This design was run with modified .lib files in place of the original ASAP7 PDK's. Gate delays, capacitances and power were changed (see the excerpt below), so these are not the results of the original ASAP7. The PDK's .lef, .gds and wire RC files are unchanged.

## src/rtl/vec_elem_mul.sv

```systemverilog
// Element-wise FP32 vector product, one mul_fp issue per cycle, tags tracked in vld/idx pipes.
// Optional feature macro: VEC_MUL_NONFINITE_EN (sticky Inf/NaN flag on writebacks).
package latency;
  localparam int MUL_FP = 3;
endpackage

// Three-stage FP32 multiplier: decode/multiply, normalise/round, pack. Subnormals read as zero.
module mul_fp (
  input  logic        clk,
  input  logic        areset,
  input  logic [31:0] a,
  input  logic [31:0] b,
  output logic [31:0] q
);
  logic a_zero, b_zero, a_inf, b_inf, a_nan, b_nan;
  logic s1_sign, s1_nan, s1_inf, s1_zero;
  logic signed [9:0] s1_exp;
  logic [47:0] s1_prod;
  logic s2_sign, s2_nan, s2_inf, s2_zero;
  logic signed [9:0] s2_exp;
  logic [22:0] s2_frac;
  logic signed [9:0] n_exp;
  logic [23:0] mant;
  logic [24:0] rnd;
  logic guard, sticky;
  logic [22:0] frac;

  assign a_zero = (a[30:23] == 8'h00);
  assign b_zero = (b[30:23] == 8'h00);
  assign a_inf  = (a[30:23] == 8'hFF) && (a[22:0] == 23'd0);
  assign b_inf  = (b[30:23] == 8'hFF) && (b[22:0] == 23'd0);
  assign a_nan  = (a[30:23] == 8'hFF) && (a[22:0] != 23'd0);
  assign b_nan  = (b[30:23] == 8'hFF) && (b[22:0] != 23'd0);

  // Round to nearest even on the 24-bit significand taken from the product's leading one.
  always_comb begin
    n_exp  = s1_exp;
    mant   = s1_prod[46:23];
    guard  = s1_prod[22];
    sticky = |s1_prod[21:0];
    if (s1_prod[47]) begin
      n_exp  = s1_exp + 10'sd1;
      mant   = s1_prod[47:24];
      guard  = s1_prod[23];
      sticky = |s1_prod[22:0];
    end
    rnd  = {1'b0, mant} + {24'd0, guard & (sticky | mant[0])};
    frac = rnd[24] ? rnd[23:1] : rnd[22:0];
    if (rnd[24]) n_exp = n_exp + 10'sd1;
  end

  always_ff @(posedge clk) begin
    if (areset) begin
      {s1_sign, s1_nan, s1_inf, s1_zero} <= '0;
      s1_exp  <= '0;
      s1_prod <= '0;
      {s2_sign, s2_nan, s2_inf, s2_zero} <= '0;
      s2_exp  <= '0;
      s2_frac <= '0;
      q       <= '0;
    end else begin
      s1_sign <= a[31] ^ b[31];
      s1_nan  <= a_nan | b_nan | (a_inf & b_zero) | (b_inf & a_zero);
      s1_inf  <= a_inf | b_inf;
      s1_zero <= a_zero | b_zero;
      s1_exp  <= {2'b00, a[30:23]} + {2'b00, b[30:23]} - 10'd127;
      s1_prod <= 48'({1'b1, a[22:0]}) * 48'({1'b1, b[22:0]});

      s2_sign <= s1_sign;
      s2_nan  <= s1_nan;
      s2_inf  <= s1_inf;
      s2_zero <= s1_zero;
      s2_exp  <= n_exp;
      s2_frac <= frac;

      if (s2_nan)                    q <= 32'h7FC0_0000;
      else if (s2_inf)               q <= {s2_sign, 8'hFF, 23'd0};
      else if (s2_zero)              q <= {s2_sign, 31'd0};
      else if (s2_exp >= 10'sd255)   q <= {s2_sign, 8'hFF, 23'd0};
      else if (s2_exp <= 10'sd0)     q <= {s2_sign, 31'd0};
      else                           q <= {s2_sign, s2_exp[7:0], s2_frac};
    end
  end
endmodule

module vec_elem_mul #(
  parameter int VECTOR_LEN  = 4,
  parameter int MUL_LATENCY = latency::MUL_FP   // mul_fp is hard-wired to 3 stages
) (
  input  logic           clk,
  input  logic           rst,
  vec_elem_mul_if.slave  bus
);
  localparam int IW = (VECTOR_LEN > 1) ? $clog2(VECTOR_LEN) : 1;
  localparam logic [IW-1:0] LAST = IW'(VECTOR_LEN - 1);

  typedef enum logic [1:0] {IDLE, ISSUE, DRAIN, DONE} state_t;

  state_t                      state;
  logic [VECTOR_LEN-1:0][31:0] copy_a, copy_b, result;
  logic [IW-1:0]               issue_idx;
  logic [31:0]                 op_a, op_b, mul_q;
  logic [MUL_LATENCY:0]        vld_pipe;
  logic [MUL_LATENCY:0][IW-1:0] idx_pipe;
  logic                        done;
  logic                        tail_vld;
  logic [IW-1:0]               tail_idx;

  assign tail_vld = vld_pipe[MUL_LATENCY];
  assign tail_idx = idx_pipe[MUL_LATENCY];

  mul_fp u_mul (.clk(clk), .areset(rst), .a(op_a), .b(op_b), .q(mul_q));

`ifdef VEC_MUL_NONFINITE_EN
  logic nonfinite;
  assign bus.nonfinite = nonfinite;
`endif

  assign bus.result = result;
  assign bus.done   = done;

  always_ff @(posedge clk) begin
    if (rst) begin
      state     <= IDLE;
      copy_a    <= '0;
      copy_b    <= '0;
      result    <= '0;
      issue_idx <= '0;
      op_a      <= '0;
      op_b      <= '0;
      vld_pipe  <= '0;
      idx_pipe  <= '0;
      done      <= 1'b0;
`ifdef VEC_MUL_NONFINITE_EN
      nonfinite <= 1'b0;
`endif
    end else begin
      vld_pipe <= {vld_pipe[MUL_LATENCY-1:0], 1'b0};
      idx_pipe <= {idx_pipe[MUL_LATENCY-1:0], issue_idx};

      // Writeback happens on every valid tail, including the edge that aborts.
      if (tail_vld) begin
        result[tail_idx] <= mul_q;
`ifdef VEC_MUL_NONFINITE_EN
        if (mul_q[30:23] == 8'hFF) nonfinite <= 1'b1;
`endif
      end

      case (state)
        IDLE: if (bus.enable) begin
          copy_a    <= bus.vec_a;
          copy_b    <= bus.vec_b;
          issue_idx <= '0;
          state     <= ISSUE;
`ifdef VEC_MUL_NONFINITE_EN
          nonfinite <= 1'b0;
`endif
        end
        ISSUE: begin
          if (!bus.enable) begin
            vld_pipe <= '0;
            state    <= IDLE;
          end else begin
            op_a        <= copy_a[issue_idx];
            op_b        <= copy_b[issue_idx];
            vld_pipe[0] <= 1'b1;
            if (issue_idx == LAST) state <= DRAIN;
            else                   issue_idx <= issue_idx + IW'(1);
          end
        end
        DRAIN: begin
          if (!bus.enable) begin
            vld_pipe <= '0;
            state    <= IDLE;
          end else if (tail_vld && tail_idx == LAST) begin
            done  <= 1'b1;
            state <= DONE;
          end
        end
        DONE: if (!bus.enable) begin
          done  <= 1'b0;
          state <= IDLE;
        end
        default: state <= IDLE;
      endcase
    end
  end
endmodule

```

## src/rtl/vec_elem_mul_if.sv

```systemverilog
// Handshake/data bundle between a vec_elem_mul issuer and the multiplier block.
// The nonfinite flag exists only when VEC_MUL_NONFINITE_EN is defined.
interface vec_elem_mul_if #(parameter int VECTOR_LEN = 4);
  logic                        enable;
  logic [VECTOR_LEN-1:0][31:0] vec_a;
  logic [VECTOR_LEN-1:0][31:0] vec_b;
  logic [VECTOR_LEN-1:0][31:0] result;
  logic                        done;
`ifdef VEC_MUL_NONFINITE_EN
  logic                        nonfinite;
  modport master (output enable, vec_a, vec_b, input result, done, nonfinite);
  modport slave  (input enable, vec_a, vec_b, output result, done, nonfinite);
`else
  modport master (output enable, vec_a, vec_b, input result, done);
  modport slave  (input enable, vec_a, vec_b, output result, done);
`endif
endinterface

```

## src/flat_wrapper.sv

```systemverilog
// flat-port wrapper written by rule: the top's interface ports become plain ports
module vec_elem_mul_flat 
#(
  parameter int VECTOR_LEN  = 4,
  parameter int MUL_LATENCY = latency::MUL_FP                                      
)
  (clk, rst, bus_enable, bus_vec_a, bus_vec_b, bus_result, bus_done);
  vec_elem_mul_if #(.VECTOR_LEN(VECTOR_LEN)) bus_i ();
  input  logic clk;
  input  logic rst;
  input wire logic [$bits(bus_i.enable)-1:0] bus_enable;
  input wire logic [$bits(bus_i.vec_a)-1:0] bus_vec_a;
  input wire logic [$bits(bus_i.vec_b)-1:0] bus_vec_b;
  output wire logic [$bits(bus_i.result)-1:0] bus_result;
  output wire logic [$bits(bus_i.done)-1:0] bus_done;
  assign bus_i.enable = bus_enable;
  assign bus_i.vec_a = bus_vec_a;
  assign bus_i.vec_b = bus_vec_b;
  assign bus_result = bus_i.result;
  assign bus_done = bus_i.done;
  vec_elem_mul #(.VECTOR_LEN(VECTOR_LEN), .MUL_LATENCY(MUL_LATENCY)) u_core (.clk(clk), .rst(rst), .bus(bus_i));
endmodule
```

## config.mk

```make
export PLATFORM = asap7
export DESIGN_NAME = vec_elem_mul_flat
export DESIGN_NICKNAME = d
export VERILOG_FILES = /design/src/rtl/vec_elem_mul.sv /design/src/rtl/vec_elem_mul_if.sv /design/src/flat_wrapper.sv
export SDC_FILE = /design/constraint.sdc
export NUM_CORES = 2
export LEC_CHECK = 0
export BUFFER_PORTS_ARGS = -buffer_cell BUFx2_ASAP7_75t_R
export CORE_MARGIN = 1
export CORE_UTILIZATION = 50
export CORNER = TC
export DETAILED_ROUTE_END_ITERATION = 8
export PLACE_DENSITY = 0.7
export SLEW_MARGIN = 20
export SYNTH_ARGS = -nofsm -noshare
export SYNTH_HDL_FRONTEND = slang
export SYNTH_SLANG_ARGS = --single-unit
export TC_NLDM_LIB_FILES = /design/modified/asap7sc7p5t_AO_RVT_TT_nldm_211120.lib /design/modified/asap7sc7p5t_INVBUF_RVT_TT_nldm_220122.lib /design/modified/asap7sc7p5t_OA_RVT_TT_nldm_211120.lib /design/modified/asap7sc7p5t_SIMPLE_RVT_TT_nldm_211120.lib /design/modified/asap7sc7p5t_SEQ_RVT_TT_nldm_220123.lib
```

## constraint.sdc

```tcl
# times in ps, capacitances in fF
create_clock -name clk -period 2060 [get_ports clk]
set_input_delay 206 -clock clk [delete_from_list [all_inputs] [get_ports clk]]
set_output_delay 206 -clock clk [all_outputs]
set_load 2 [all_outputs]
```

## asap7_excerpts/config.mk

```make
# From asap7/config.mk (excerpt)
# A value set with ?= is a default, which the design's own settings replace.
export DONT_USE_CELLS          = *x1p*_ASAP7* *xp*_ASAP7*
export DONT_USE_CELLS          += SDF* ICG*
export PLACE_DENSITY ?= 0.60
export MIN_ROUTING_LAYER       ?= M2
export MIN_CLK_ROUTING_LAYER   ?= M4
export MAX_ROUTING_LAYER       ?= M7
```

## asap7_excerpts/tech.lef

```lef
# From asap7/lef/asap7_tech_1x_201209.lef (excerpt)
LAYER M1
  TYPE ROUTING ;
  DIRECTION VERTICAL ;
  PITCH 0.036 ;
  WIDTH 0.018 ;
END M1
LAYER M2
  TYPE ROUTING ;
  DIRECTION HORIZONTAL ;
  WIDTH 0.018 ;
  PITCH 0.045 0.036 ;
END M2
LAYER M3
  TYPE ROUTING ;
  DIRECTION VERTICAL ;
  PITCH 0.036 ;
  WIDTH 0.018 ;
END M3
LAYER M4
  TYPE ROUTING ;
  DIRECTION HORIZONTAL ;
  PITCH 0.048 ;
  WIDTH 0.024 ;
END M4
LAYER M5
  TYPE ROUTING ;
  DIRECTION VERTICAL ;
  PITCH 0.048 ;
  WIDTH 0.024 ;
END M5
LAYER M6
  TYPE ROUTING ;
  DIRECTION HORIZONTAL ;
  PITCH 0.064 ;
  WIDTH 0.032 ;
END M6
LAYER M7
  TYPE ROUTING ;
  DIRECTION VERTICAL ;
  PITCH 0.064 ;
  WIDTH 0.032 ;
  TYPE ROUTING ;
  DIRECTION VERTICAL ;
END M7
# From asap7/lef/asap7sc7p5t_28_R_1x_220121a.lef (excerpt)
SITE asap7sc7p5t
  CLASS CORE ;
  SIZE 0.054 BY 0.270 ;
END asap7sc7p5t
```

## asap7_excerpts/setRC.tcl

```tcl
# From asap7/setRC.tcl (excerpt)
# kohm/um and fF/um, for estimates until the routed wires are extracted.
set_layer_rc -layer M2 -resistance 4.62311E-02 -capacitance 1.84542E-01
set_layer_rc -layer M3 -resistance 3.63251E-02 -capacitance 1.53955E-01
set_layer_rc -layer M4 -resistance 2.03083E-02 -capacitance 1.89434E-01
set_layer_rc -layer M5 -resistance 1.93005E-02 -capacitance 1.71593E-01
set_layer_rc -layer M6 -resistance 1.18619E-02 -capacitance 1.76146E-01
set_layer_rc -layer M7 -resistance 1.25311E-02 -capacitance 1.47030E-01
set_wire_rc -signal -resistance 3.23151E-02 -capacitance 1.73323E-01
set_wire_rc -clock -resistance 5.13971E-02 -capacitance 1.44549E-01
```

## asap7_excerpts/modified/cells.lib

```liberty
/* modified .lib: these are not the original PDK's values */
/* Excerpt of the modified library that the flow read. It holds, for a selection of cell families,
   the type with the most instances after synthesis. Some cells of the worst setup path after layout
   are included. Some of that path's arcs have their delay table, with only the index points near
   the path's slews and loads. Where several tables fit an arc's edges, the slowest sets its delay;
   tables that set no delay on this path are left out. Further tables are examples, with their first
   few index points only. All files have the units and conditions of the first. Other cells,
   attributes and tables are omitted. */
/* /design/modified/asap7sc7p5t_AO_RVT_TT_nldm_211120.lib (modified) */
library (asap7sc7p5t_AO_RVT_TT_nldm_211120) {
  delay_model : table_lookup;
  capacitive_load_unit (1,ff);
  leakage_power_unit : "1pW";
  time_unit : "1ps";
  voltage_unit : "1V";
  nom_voltage : 0.7;
  lu_table_template (delay_template_7x7_x1) {
    variable_1 : input_net_transition;
    variable_2 : total_output_net_capacitance;
  }
  cell (AO21x1_ASAP7_75t_R) {
    area : 0.08748;
    leakage_power () {
      value : 259.653;
    }
    pin (Y) {
      direction : output;
      function : "(A1 * A2) + (B)";
      timing () {
        related_pin : "A1";
        timing_sense : positive_unate;
        timing_type : combinational;
        cell_rise (delay_template_7x7_x1) {
          index_1 ("5, 10, 20");
          index_2 ("0.72, 1.44, 2.88");
          values ( \
            "14.9774, 17.917, 23.2587", \
            "15.9726, 18.9108, 24.2476", \
            "17.8006, 20.742, 26.0896" \
          );
        }
      }
    }
    pin (A1) {
      direction : input;
      capacitance : 0.505983;
      rise_capacitance : 0.505983;
      fall_capacitance : 0.498206;
    }
    pin (A2) {
      direction : input;
      capacitance : 0.518718;
      rise_capacitance : 0.518718;
      fall_capacitance : 0.518345;
    }
    pin (B) {
      direction : input;
      capacitance : 0.519371;
      rise_capacitance : 0.513704;
      fall_capacitance : 0.519371;
    }
  }
}
/* /design/modified/asap7sc7p5t_INVBUF_RVT_TT_nldm_220122.lib (modified) */
library (asap7sc7p5t_INVBUF_RVT_TT_nldm_211120) {
  lu_table_template (delay_template_7x7_x1) {
    variable_1 : input_net_transition;
    variable_2 : total_output_net_capacitance;
  }
  cell (BUFx2_ASAP7_75t_R) {
    area : 0.0729;
    leakage_power () {
      value : 319.237;
    }
    pin (Y) {
      direction : output;
      function : "A";
      timing () {
        related_pin : "A";
        timing_sense : positive_unate;
        timing_type : combinational;
        cell_rise (delay_template_7x7_x1) {
          index_1 ("5, 10");
          index_2 ("1.44, 2.88");
          values ( \
            "15.4252, 18.4452", \
            "17.0444, 20.001" \
          );
        }
      }
    }
    pin (A) {
      direction : input;
      capacitance : 0.475508;
      rise_capacitance : 0.475508;
      fall_capacitance : 0.475465;
    }
  }
  cell (INVx1_ASAP7_75t_R) {
    area : 0.04374;
    leakage_power () {
      value : 132.501;
    }
    pin (Y) {
      direction : output;
      function : "!A";
      timing () {
        related_pin : "A";
        timing_sense : negative_unate;
        timing_type : combinational;
        cell_rise (delay_template_7x7_x1) {
          index_1 ("10, 20, 40, 80");
          index_2 ("0.72, 1.44, 2.88, 5.76");
          values ( \
            "8.61237, 11.4997, 17.1398, 28.4506", \
            "11.4773, 15.1159, 20.953, 32.1329", \
            "15.533, 20.4916, 27.9537, 39.5623", \
            "20.873, 27.8421, 38.3533, 53.7764" \
          );
        }
      }
    }
    pin (A) {
      direction : input;
      capacitance : 0.669522;
      rise_capacitance : 0.669522;
      fall_capacitance : 0.669219;
    }
  }
}
/* /design/modified/asap7sc7p5t_OA_RVT_TT_nldm_211120.lib (modified) */
library (asap7sc7p5t_OA_RVT_TT_nldm_211120) {
  lu_table_template (delay_template_7x7_x1) {
    variable_1 : input_net_transition;
    variable_2 : total_output_net_capacitance;
  }
  power_lut_template (power_template_7x7_x1) {
    variable_1 : input_transition_time;
    variable_2 : total_output_net_capacitance;
  }
  cell (OA211x2_ASAP7_75t_R) {
    area : 0.11664;
    leakage_power () {
      value : 388.193;
    }
    pin (Y) {
      direction : output;
      function : "(A1 * B * C) + (A2 * B * C)";
      internal_power () {
        related_pin : "C";
        when : "(!A1 * A2 * B)";
        rise_power (power_template_7x7_x1) {
          index_1 ("5, 10");
          index_2 ("1.44, 2.88, 5.76");
          values ( \
            "0.114944, 0.11872, 0.123544", \
            "0.11374, 0.117601, 0.122756" \
          );
        }
      }
    }
    pin (A1) {
      direction : input;
      capacitance : 0.453926;
      rise_capacitance : 0.449304;
      fall_capacitance : 0.453926;
    }
    pin (A2) {
      direction : input;
      capacitance : 0.480724;
      rise_capacitance : 0.480485;
      fall_capacitance : 0.480724;
    }
    pin (B) {
      direction : input;
      capacitance : 0.366245;
      rise_capacitance : 0.366245;
      fall_capacitance : 0.360421;
    }
    pin (C) {
      direction : input;
      capacitance : 0.376142;
      rise_capacitance : 0.376142;
      fall_capacitance : 0.368146;
    }
  }
  cell (OA21x2_ASAP7_75t_R) {
    area : 0.10206;
    pin (Y) {
      direction : output;
      function : "(A1 * B) + (A2 * B)";
      timing () {
        related_pin : "B";
        timing_sense : positive_unate;
        timing_type : combinational;
        when : "(A1 * !A2)";
        cell_fall (delay_template_7x7_x1) {
          index_1 ("10, 20, 40");
          index_2 ("1.44, 2.88");
          values ( \
            "23.7618, 27.5526", \
            "28.3305, 32.1213", \
            "36.061, 39.996" \
          );
        }
      }
    }
    pin (A1) {
      direction : input;
      capacitance : 0.515856;
      rise_capacitance : 0.508845;
      fall_capacitance : 0.515856;
    }
    pin (A2) {
      direction : input;
      capacitance : 0.543949;
      rise_capacitance : 0.543049;
      fall_capacitance : 0.543949;
    }
    pin (B) {
      direction : input;
      capacitance : 0.532568;
      rise_capacitance : 0.532568;
      fall_capacitance : 0.525553;
    }
  }
}
/* /design/modified/asap7sc7p5t_SIMPLE_RVT_TT_nldm_211120.lib (modified) */
library (asap7sc7p5t_SIMPLE_RVT_TT_nldm_211120) {
  lu_table_template (delay_template_7x7_x1) {
    variable_1 : input_net_transition;
    variable_2 : total_output_net_capacitance;
  }
  power_lut_template (power_template_7x7_x1) {
    variable_1 : input_transition_time;
    variable_2 : total_output_net_capacitance;
  }
  cell (AND2x2_ASAP7_75t_R) {
    area : 0.08748;
    leakage_power () {
      value : 423.894;
    }
    pin (Y) {
      direction : output;
      function : "(A * B)";
      timing () {
        related_pin : "B";
        timing_sense : positive_unate;
        timing_type : combinational;
        cell_rise (delay_template_7x7_x1) {
          index_1 ("5, 10, 20");
          index_2 ("1.44, 2.88");
          values ( \
            "14.9283, 17.7098", \
            "16.2023, 18.9785", \
            "18.5494, 21.3051" \
          );
        }
      }
    }
    pin (A) {
      direction : input;
      capacitance : 0.657323;
      rise_capacitance : 0.657323;
      fall_capacitance : 0.63934;
    }
    pin (B) {
      direction : input;
      capacitance : 0.715798;
      rise_capacitance : 0.715394;
      fall_capacitance : 0.715798;
    }
  }
  cell (FAx1_ASAP7_75t_R) {
    area : 0.20412;
    leakage_power () {
      value : 369.209;
    }
    pin (CON) {
      direction : output;
      function : "(!A * !B) + (!A * !CI) + (!B * !CI)";
      internal_power () {
        related_pin : "CI";
        when : "(!A * B)";
        rise_power (power_template_7x7_x1) {
          index_1 ("5, 10, 20");
          index_2 ("0.72, 1.44");
          values ( \
            "0.157994, 0.158608", \
            "0.156877, 0.157417", \
            "0.153467, 0.155104" \
          );
        }
      }
    }
    pin (SN) {
      direction : output;
      function : "(A * B * !CI) + (A * !B * CI) + (!A * B * CI) + (!A * !B * !CI)";
      timing () {
        related_pin : "A";
        timing_sense : positive_unate;
        timing_type : combinational;
        when : "(B * !CI)";
        cell_fall (delay_template_7x7_x1) {
          index_1 ("20, 40, 80, 160");
          index_2 ("0.72, 1.44, 2.88");
          values ( \
            "48.029, 63.6604, 94.5134", \
            "53.6845, 69.5813, 100.601", \
            "63.3894, 80.1526, 112.163", \
            "77.2524, 96.5048, 131.871" \
          );
        }
      }
      timing () {
        related_pin : "A";
        timing_sense : non_unate;
        timing_type : combinational;
        cell_fall (delay_template_7x7_x1) {
          index_1 ("20, 40, 80");
          index_2 ("0.72, 1.44, 2.88");
          values ( \
            "48.029, 63.6604, 94.5134", \
            "53.6845, 69.5813, 100.601", \
            "63.3894, 80.1526, 112.163" \
          );
        }
      }
    }
    pin (A) {
      direction : input;
      capacitance : 2.41159;
      rise_capacitance : 2.40674;
      fall_capacitance : 2.41159;
    }
    pin (B) {
      direction : input;
      capacitance : 2.63566;
      rise_capacitance : 2.63454;
      fall_capacitance : 2.63566;
    }
    pin (CI) {
      direction : input;
      capacitance : 1.97269;
      rise_capacitance : 1.96984;
      fall_capacitance : 1.97269;
    }
  }
  cell (NAND2x1_ASAP7_75t_R) {
    area : 0.08748;
    leakage_power () {
      value : 140.503;
    }
    pin (Y) {
      direction : output;
      function : "(!A) + (!B)";
      timing () {
        related_pin : "A";
        timing_sense : negative_unate;
        timing_type : combinational;
        cell_rise (delay_template_7x7_x1) {
          index_1 ("5, 10, 20");
          index_2 ("0.72, 1.44");
          values ( \
            "13.3865, 17.2103", \
            "15.5993, 19.5487", \
            "20.3184, 24.1933" \
          );
        }
      }
    }
    pin (A) {
      direction : input;
      capacitance : 1.00008;
      rise_capacitance : 1.00008;
      fall_capacitance : 0.963511;
    }
    pin (B) {
      direction : input;
      capacitance : 1.00023;
      rise_capacitance : 0.998731;
      fall_capacitance : 1.00023;
    }
  }
  cell (NOR2x1_ASAP7_75t_R) {
    area : 0.08748;
    leakage_power () {
      value : 164.946;
    }
    pin (Y) {
      direction : output;
      function : "(!A * !B)";
      timing () {
        related_pin : "A";
        timing_sense : negative_unate;
        timing_type : combinational;
        cell_fall (delay_template_7x7_x1) {
          index_1 ("160, 320");
          index_2 ("1.44, 2.88");
          values ( \
            "31.8788, 41.0115", \
            "43.4969, 55.7162" \
          );
        }
      }
    }
    pin (A) {
      direction : input;
      capacitance : 1.01137;
      rise_capacitance : 0.97338;
      fall_capacitance : 1.01137;
    }
    pin (B) {
      direction : input;
      capacitance : 1.02735;
      rise_capacitance : 1.02735;
      fall_capacitance : 1.02486;
    }
  }
  cell (OR3x1_ASAP7_75t_R) {
    area : 0.08748;
    leakage_power () {
      value : 127.435;
    }
    pin (Y) {
      direction : output;
      function : "(A) + (B) + (C)";
    }
    pin (A) {
      direction : input;
      capacitance : 0.609254;
      rise_capacitance : 0.609254;
      fall_capacitance : 0.607094;
    }
    pin (B) {
      direction : input;
      capacitance : 0.569654;
      rise_capacitance : 0.557995;
      fall_capacitance : 0.569654;
    }
    pin (C) {
      direction : input;
      capacitance : 0.569948;
      rise_capacitance : 0.557202;
      fall_capacitance : 0.569948;
    }
  }
  cell (OR4x1_ASAP7_75t_R) {
    area : 0.10206;
    pin (Y) {
      direction : output;
      function : "(A) + (B) + (C) + (D)";
      timing () {
        related_pin : "D";
        timing_sense : positive_unate;
        timing_type : combinational;
        cell_fall (delay_template_7x7_x1) {
          index_1 ("20, 40");
          index_2 ("0.72, 1.44, 2.88");
          values ( \
            "36.7806, 40.5741, 46.7095", \
            "39.9539, 43.7364, 49.8407" \
          );
        }
      }
    }
    pin (A) {
      direction : input;
      capacitance : 0.61406;
      rise_capacitance : 0.61406;
      fall_capacitance : 0.610273;
    }
    pin (B) {
      direction : input;
      capacitance : 0.568411;
      rise_capacitance : 0.557306;
      fall_capacitance : 0.568411;
    }
    pin (C) {
      direction : input;
      capacitance : 0.56421;
      rise_capacitance : 0.55314;
      fall_capacitance : 0.56421;
    }
    pin (D) {
      direction : input;
      capacitance : 0.584249;
      rise_capacitance : 0.571436;
      fall_capacitance : 0.584249;
    }
  }
  cell (XNOR2x2_ASAP7_75t_R) {
    area : 0.16038;
    leakage_power () {
      value : 489.632;
    }
    pin (Y) {
      direction : output;
      function : "(A * B) + (!A * !B)";
      timing () {
        related_pin : "B";
        timing_sense : negative_unate;
        timing_type : combinational;
        when : "!A";
        cell_rise (delay_template_7x7_x1) {
          index_1 ("10, 20");
          index_2 ("1.44, 2.88");
          values ( \
            "21.4109, 23.7728", \
            "23.56, 25.9397" \
          );
        }
      }
    }
    pin (A) {
      direction : input;
      capacitance : 1.21582;
      rise_capacitance : 1.21049;
      fall_capacitance : 1.21582;
    }
    pin (B) {
      direction : input;
      capacitance : 1.17544;
      rise_capacitance : 1.17544;
      fall_capacitance : 1.04471;
    }
  }
}
/* /design/modified/asap7sc7p5t_SEQ_RVT_TT_nldm_220123.lib (modified) */
library (asap7sc7p5t_SEQ_RVT_TT_nldm_220123) {
  lu_table_template (delay_template_7x7) {
    variable_1 : input_net_transition;
    variable_2 : total_output_net_capacitance;
  }
  power_lut_template (passive_power_template_7x1) {
    variable_1 : input_transition_time;
  }
  cell (DFFHQNx1_ASAP7_75t_R) {
    area : 0.2916;
    leakage_power () {
      value : 484.745;
    }
    pin (QN) {
      direction : output;
      function : "IQN";
    }
    pin (CLK) {
      direction : input;
      capacitance : 0.655136;
      rise_capacitance : 0.654764;
      fall_capacitance : 0.655136;
      internal_power () {
        when : "(!D * !QN)";
        fall_power (passive_power_template_7x1) {
          index_1 ("5, 10, 20");
          values ( \
            "0.602529, 0.598925, 0.592731" \
          );
        }
      }
    }
    pin (D) {
      direction : input;
      capacitance : 0.771174;
      rise_capacitance : 0.771174;
      fall_capacitance : 0.766874;
    }
    ff (IQN,IQNN) {
      clocked_on : "CLK";
      next_state : "!D";
    }
  }
  cell (DFFHQNx2_ASAP7_75t_R) {
    area : 0.30618;
    pin (QN) {
      direction : output;
      function : "IQN";
      timing () {
        related_pin : "CLK";
        timing_sense : non_unate;
        timing_type : rising_edge;
        cell_rise (delay_template_7x7) {
          index_1 ("10, 20");
          index_2 ("23.04, 46.08, 92.16");
          values ( \
            "125.823, 178.955, 283.764", \
            "129.546, 182.675, 287.487" \
          );
        }
      }
    }
    pin (CLK) {
      direction : input;
      capacitance : 0.655305;
      rise_capacitance : 0.655305;
      fall_capacitance : 0.654832;
    }
    pin (D) {
      direction : input;
      capacitance : 0.77146;
      rise_capacitance : 0.77146;
      fall_capacitance : 0.767106;
    }
    ff (IQN,IQNN) {
      clocked_on : "CLK";
      next_state : "!D";
    }
  }
}
```

# results with the modified .lib
## After elaboration in Yosys (flattened, before gate mapping)

Index checks and enable logic that the tools add are counted.

| cells by class | value |
|---|---|
| add/sub/neg operators | 6 |
| multiply operators | 1 |
| divide/modulo/power cells | 0 |
| order comparisons | 5 |
| eq/ne operators | 15 |
| shift-type cells | 0 |
| mux-type cells | 37 |
| bitwise logic cells | 10 |
| reductions and logical operators | 24 |

Operators with widths:

| kind | count |
|---|---|
| $mux 31 | 5 |
| $bmux 32 s2 | 2 |
| $bwmux 128 | 1 |
| $mux 32 | 3 |
| $demux 32 s2 | 1 |
| $mul 24x24->48 | 1 |
| $logic_not 23->1 | 2 |
| $reduce_bool 23->1 | 2 |
| $add 24x1->25 | 1 |
| $mux 24 | 1 |
| $mux 23 | 1 |
| $reduce_or 23->1 | 1 |
| $reduce_or 22->1 | 1 |
| $add 10x2->10 const B | 2 |
| $mux 10 | 2 |
| $mux 2 | 9 |
| $eq 8x8->1 const B | 2 |
| $logic_not 8->1 | 2 |
| $reduce_and 4->1 | 3 |
| $ge 10x9->1 const B | 1 |
| $le 10x1->1 const B | 1 |
| $ne 2x2->1 const B | 5 |
| $sub 9x7->10 const B | 1 |
| $add 8x8->9 | 1 |
| 23 further kinds | 47 |

| word-level totals | value |
|---|---|
| register bits | 596 |
| bits in latches | 0 |
| bits in writable memories | 0 |
| bits in read-only memories | 0 |
| input port bits | 259 |
| memories kept | 0 |

## Depth between registers and ports, before layout

| logic depth | value |
|---|---|
| depth in word-level cells | 6 |
| mapped depth | 29 |
| mapped depth without buffers | 24 |

## Modules after synthesis

A second synthesis with hierarchy kept.

| second synthesis, totals | value |
|---|---|
| cell total of the unflattened synthesis | 5547 |
| area, all modules | 660.766 um^2 |

By module, submodules not included:

| module | times used | cells an instance | area an instance (um^2) |
|---|---|---|---|
| mul_fp | 1 | 3118 | 343.024 |
| vec_elem_mul | 1 | 2429 | 317.742 |

## Least setup slack after synthesis

Ideal clock, no wire load.

| path | value |
|---|---|
| path type | flip-flop to flip-flop |
| start | reg u_core.op_a[22] |
| end | reg u_core.u_mul.s1_prod[41] |
| setup time | 17.4 ps |
| arrival time | 1137.0 ps |
| required time | 2042.6 ps |
| setup slack | 905.6 ps |
| cell stages (with the launch flop) | 28 |
| path buffers | 5 |
| cells stage by stage | DFFHQNx1 -> BUFx2 -> BUFx2 -> BUFx2 -> BUFx2 -> NOR2x1 -> FAx1 -> FAx1 -> INVx1 -> FAx1 -> FAx1 -> INVx1 -> FAx1 -> INVx1 -> FAx1 -> INVx1 -> FAx1 -> BUFx2 -> XNOR2x2 -> OR4x1 -> OR4x1 -> OA21x2 -> OA211x2 -> OR3x1 -> AND2x2 -> OA222x2 -> XNOR2x2 -> AND2x2 |

| between the ends | value |
|---|---|
| longest elaborated chain between the ends | 1 |

RTL lines:

| what | line | source |
|---|---|---|
| from (decl) | vec_elem_mul.sv:102 | `logic [31:0] op_a, op_b, mul_q;` |
| from (signal assigned) | vec_elem_mul.sv:164 | `op_a <= copy_a[issue_idx];` |
| $mul 24x24->48 | vec_elem_mul.sv:67 | `s1_prod <= 48'({1'b1, a[22:0]}) * 48'({1'b1, b[22:0]});` |
| to (signal assigned) | vec_elem_mul.sv:67 |  |
| to (decl) | vec_elem_mul.sv:18 | `logic [47:0] s1_prod;` |

Every way passes these cells.
A chain may end at the register's enable or synchronous reset.

## Worst setup path in the final report

Ends and elaborated chain as after synthesis.

## Cells and area after synthesis, for the excerpt's cell types

Instances and area:

| library cell | count | area (um^2) |
|---|---|---|
| INVx1 | 1087 | 47.545 |
| BUFx2 | 806 | 58.757 |
| DFFHQNx1 | 596 | 173.794 |
| OA211x2 | 563 | 65.668 |
| NOR2x1 | 554 | 48.464 |
| FAx1 | 474 | 96.753 |
| NAND2x1 | 437 | 38.229 |
| OR3x1 | 190 | 16.621 |
| AND2x2 | 164 | 14.347 |
| XNOR2x2 | 138 | 22.132 |
| AO21x1 | 111 | 9.710 |
| OA21x2 | 51 | 5.205 |
| OR4x1 | 25 | 2.552 |
| types not in the excerpt (30) | 512 | 64.021 |
| total | 5708 | 663.798 |

## Worst setup path after layout, arc by arc

With extracted wires. A load is pins plus wire; the timer also models wire resistance, so a delay can differ from the table's value at that load.

| launch | value |
|---|---|
| path type | flip-flop to flip-flop |
| clock arrival at the launching flip-flop | 89.1 ps |

Arc by arc:

| library cell | pins | edges | input wire delay (ps) | input slew (ps) | fanout | load (fF) | arc delay (ps) | arrival at the output (ps) |
|---|---|---|---|---|---|---|---|---|
| DFFHQNx2 | CLK->QN | rise->rise | 0.0 | 17.3 | 36 | 34.60 | 147.9 | 237.0 |
| NOR2x1 | A->Y | rise->fall | 2.3 | 203.3 | 1 | 2.44 | 41.9 | 281.1 |
| FAx1 | A->SN | fall->fall | 0.1 | 45.7 | 1 | 2.85 | 100.7 | 382.0 |
| FAx1 | B->CON | fall->rise | 0.3 | 99.1 | 2 | 1.99 | 66.0 | 448.3 |
| FAx1 | CON->SN | rise->fall | 0.0 | 79.5 | 1 | 0.80 | 27.9 | 476.2 |
| INVx1 | A->Y | fall->rise | 0.1 | 47.8 | 1 | 2.54 | 28.0 | 504.3 |
| FAx1 | A->SN | rise->fall | 0.2 | 33.6 | 1 | 2.61 | 92.2 | 596.7 |
| FAx1 | A->CON | fall->rise | 0.3 | 93.3 | 2 | 1.96 | 57.7 | 654.7 |
| FAx1 | CON->SN | rise->fall | 0.0 | 73.6 | 1 | 0.75 | 26.5 | 681.2 |
| INVx1 | A->Y | fall->rise | 0.1 | 44.7 | 1 | 2.43 | 26.7 | 708.0 |
| FAx1 | A->SN | rise->fall | 0.1 | 31.8 | 1 | 0.77 | 52.3 | 760.3 |
| INVx1 | A->Y | fall->rise | 0.1 | 32.5 | 1 | 2.76 | 24.6 | 785.0 |
| FAx1 | B->SN | rise->fall | 0.2 | 31.2 | 1 | 0.74 | 51.2 | 836.4 |
| INVx1 | A->Y | fall->rise | 0.1 | 31.9 | 1 | 2.73 | 24.3 | 860.7 |
| FAx1 | B->SN | rise->fall | 0.2 | 30.9 | 4 | 4.66 | 133.8 | 994.7 |
| XNOR2x2 | B->Y | fall->fall | 0.3 | 157.4 | 1 | 0.69 | 35.6 | 1030.6 |
| OR4x1 | B->Y | fall->fall | 0.1 | 9.2 | 3 | 2.15 | 39.4 | 1070.0 |
| OR4x1 | D->Y | fall->fall | 0.4 | 23.1 | 1 | 0.59 | 36.6 | 1107.0 |
| OA21x2 | B->Y | fall->fall | 0.0 | 12.1 | 2 | 1.04 | 23.7 | 1130.7 |
| OA211x2 | B->Y | fall->fall | 0.1 | 12.6 | 3 | 2.62 | 51.9 | 1182.7 |
| OR3x1 | B->Y | fall->fall | 0.5 | 25.1 | 2 | 1.85 | 34.7 | 1217.8 |
| AND2x2 | B->Y | fall->fall | 0.3 | 18.8 | 2 | 1.70 | 18.8 | 1236.9 |
| OA222x2 | C1->Y | fall->fall | 0.1 | 8.5 | 1 | 1.09 | 40.2 | 1277.2 |
| XNOR2x2 | B->Y | fall->rise | 0.0 | 15.4 | 1 | 0.78 | 21.5 | 1298.7 |
| AND2x2 | B->Y | rise->rise | 0.1 | 6.9 | 1 | 0.82 | 14.2 | 1313.0 |

| at the end point | value |
|---|---|
| arrival time | 1313.0 ps |
| required time | 2128.1 ps |
| setup slack | 815.1 ps |

# results with the modified .lib
==> impl_metrics.env <==
export IMPL_outcome="complete, no violations"
export IMPL_finalNetCount=6133
export IMPL_p_per_area_nw_per_um2=1290
export IMPL_cts_tree="built"
export IMPL_fin_skew_ps=11.7
export IMPL_period_needed_ps=1245
export IMPL_fin_crit_sh=0.604
export IMPL_crit_slowest_cell="DFFHQNx2"
export IMPL_grt_pass1_wl_um=20600
export IMPL_leakage_nw=1300
export IMPL_critPathRequiredTime_ps=2128
export IMPL_vias=42300
export IMPL_cts_resized_gates=0
export IMPL_grt_max_degree=171
export IMPL_hold_class="register to register"
export IMPL_synth_flop_cell="DFFHQNx1"
export IMPL_end_kind="register"
export IMPL_core_area_um2=1320
export IMPL_cp_start_kind="register"
export IMPL_synth_comb_area_leader="simple AND/OR/NAND/NOR gates"
export IMPL_fin_cells=5767
export IMPL_synth_xor_area_frac=0.0583
export IMPL_cts_root_buf="BUFx8"
export IMPL_first_iter_violations=1305
export IMPL_synth_seq_cells=596
export IMPL_synth_cell_types=43
export IMPL_worstSkewPairLatency_ps=90
export IMPL_cp_arrival_ps=1313
export IMPL_synth_top_area_frac=0.262
export IMPL_synth_compound_area_frac=0.148
export IMPL_start_util=0.504
export IMPL_clockBufferDepth=3
export IMPL_antenna_left=0
export IMPL_grt_setup_unrepaired="false"
export IMPL_tightest_slew_ps=256
export IMPL_dieArea_um2=1480
export IMPL_synth_adder_area_share=0.155
export IMPL_first_pass_iters=4
export IMPL_synth_area_top_cells="DFFHQNx1 26%, FAx1 15%, OA211x2 9.9%, BUFx2 8.9%, NOR2x1 7.3%"
export IMPL_wl_m4_um=1850
export IMPL_routed_wl_um=13300
export IMPL_synth_top_area_cell="DFFHQNx1"
export IMPL_synth_nets=6441
export IMPL_path_clk_slew_ps=20
export IMPL_path_cells="NOR2x1 > FAx1 > FAx1 > INVx1 > FAx1 > FAx1 > INVx1 > FAx1 > INVx1 > FAx1 > INVx1 > FAx1 > XNOR2x2 > OR4x1 > OR4x1 > OA21x2 > OA211x2 > OR3x1 > AND2x2 > OA222x2 > XNOR2x2 > AND2x2"
export IMPL_diodes=0
export IMPL_p_total_uw=858
export IMPL_crit_top_cell="FAx1"
export IMPL_htreeDepth=2
export IMPL_slowest_delay_ps=148
export IMPL_slew_limit_headroom=0.201
export IMPL_pin_count=388
export IMPL_numPortBuffers=387
export IMPL_slew_viol_final=0
export IMPL_dp_hpwl_um=10100
export IMPL_synthCells=5708
export IMPL_drt_wirelength_per_cell_um=2.31
export IMPL_cts_sinks=596
export IMPL_critPathMaxFanout=36
export IMPL_vdd_drop_max_mv=0.687
export IMPL_finalSetupTns_ps=0
export IMPL_seq_area_frac_synth=0.262
export IMPL_netlist_area_um2=664
export IMPL_grt_overflow_total=0
export IMPL_setup_violations=0
export IMPL_vias_per_cell=7.34
export IMPL_drive_above_1_share=0.323
export IMPL_whs_ps=42.7
export IMPL_cts_hold_fix_buffers=0
export IMPL_finalHoldViolCount=0
export IMPL_cts_buffers=40
export IMPL_first_global_vias=38400
export IMPL_m3_length_um=6220
export IMPL_synth_simple_area_share=0.216
export IMPL_crit_type="register to register"
export IMPL_timing_fmax_ghz=0.803
export IMPL_fin_util=0.505
export IMPL_drc=0
export IMPL_ys_warn_count=1
export IMPL_gp_congestion=0.599
export IMPL_ff2ff_setup_slack_ps=815
export IMPL_fp_dieH_um=38.4
export IMPL_maxCapViolCount=0
export IMPL_grt_total_usage=0.107
export IMPL_dp_cells=5687
export IMPL_die_w_um=38.4
export IMPL_cts_setup_buffers=0
export IMPL_top_layer="M5"
export IMPL_drt_m2_wl_um=4950
export IMPL_row_count=134
export IMPL_avgSynthCellArea_um2=0.116
export IMPL_synthToLayoutAreaGrowth_pct=0.248
export IMPL_async_flop_share=0
## synthesized netlist by cell type (2+ instances only)
master	instances
XOR2x2	98
MAJx2	45
OA211x2	563
AO31x2	2
AND4x1	30
AND3x1	45
OAI21x1	18
OA21x2	51
XNOR2x2	138
AO221x1	3
OA222x2	2
INVx1	1087
AO22x1	2
AOI21x1	26
OR2x2	140
NOR2x1	554
BUFx2	806
AND5x1	10
NAND2x1	437
OA22x2	2
AO21x1	111
AO211x2	6
FAx1	474
OR5x1	11
BUFx6f	4
DFFHQNx1	596
OR4x1	25
AND2x2	164
NAND3x1	6
XNOR2x1	5
AOI211x1	42
OR3x1	190
NOR3x1	2
OA31x2	4
## path summary, 6_finish.rpt
check,startpoint,to,cells after the start
max,u_core.op_a[22],u_core.u_mul.s1_prod[41],22
min,u_core.u_mul.s2_frac[16],u_core.u_mul.q[16],1
max reg2reg,u_core.op_a[22],u_core.u_mul.s1_prod[41],22
min reg2reg,u_core.u_mul.s2_frac[16],u_core.u_mul.q[16],1
## stage by stage
stage | instance area, um^2 | setup slack (ps)
finish | 665 | 815
global route | 665 | 772
floorplan | 664 | 906
CTS | 664 | 802
detailed placement | 649 | 808
global placement | 649 | 813
## report_power, final
| part | switching [mW] | internal (mW) | leakage, nW |
|---|---|---|---|
| sequential | 0.0160 | 0.389 | 282 |
| combinational | 0.123 | 0.0682 | 965 |
| clock | 0.153 | 0.107 | 51.8 |
## cells by family after synthesis
kind of cell,after synthesis
buffers and inverters,1898
and+or+nand+nor,1617
AOI/OAI and AO/OA,837
DFF,596
adders and majority gates,519
xor gates and xnor gates,241
## registers in the layout, indices dropped and copies added, names as in the netlist, 4 cells and up
signal                flops
u_core.idx_pipe           6
u_core.op_b              32
u_core.u_mul.q           32
u_core.op_a              32
u_core.u_mul.s1_prod     48
u_core.copy_b           128
u_core.u_mul.s1_exp      10
u_core.vld_pipe           4
u_core.u_mul.s2_frac     23
u_core.bus.result       128
u_core.u_mul.s2_exp      10
u_core.copy_a           128
## area by class of cell
cell class	count	area, um^2
Fill cell	6733	651
Multi-Input combinational cell	3214	383
Sequential cell	596	174
Inverter	1087	47.6
Timing Repair Buffer	461	35.7
Clock buffer	41	12.4
Tap cell	336	9.80
Clock inverter	32	3.05
## cells in the final DEF, fill, tap and decap left out, drive strengths merged, types with 98 or more instances in the layout
cell	instances
OR3	190
AND2	164
OR2	140
FA	474
XNOR2	143
NAND2	438
AO21	111
XOR2	98
BUF	502
NOR2	555
OA211	563
INV	1115
DFFHQN	596
## metal layers
metal,vias up,global-route usage
M1,15600,-
M2,23600,0.267
M3,2873,0.205
M4,251,0.0366
M5,0,0.0150
M6,0,0
M7,-,0
## critical path, delay by kind of cell (launching register included)
family / cells / cell delay, ps
fa+ha+maj: 7 / 608
compound gates: 3 / 116
xor+xnor: 2 / 57
simple gates: 6 / 185
flops: 1 / 148
buf+inv: 4 / 104
Note: power is estimated with default switching activity, not from simulation.
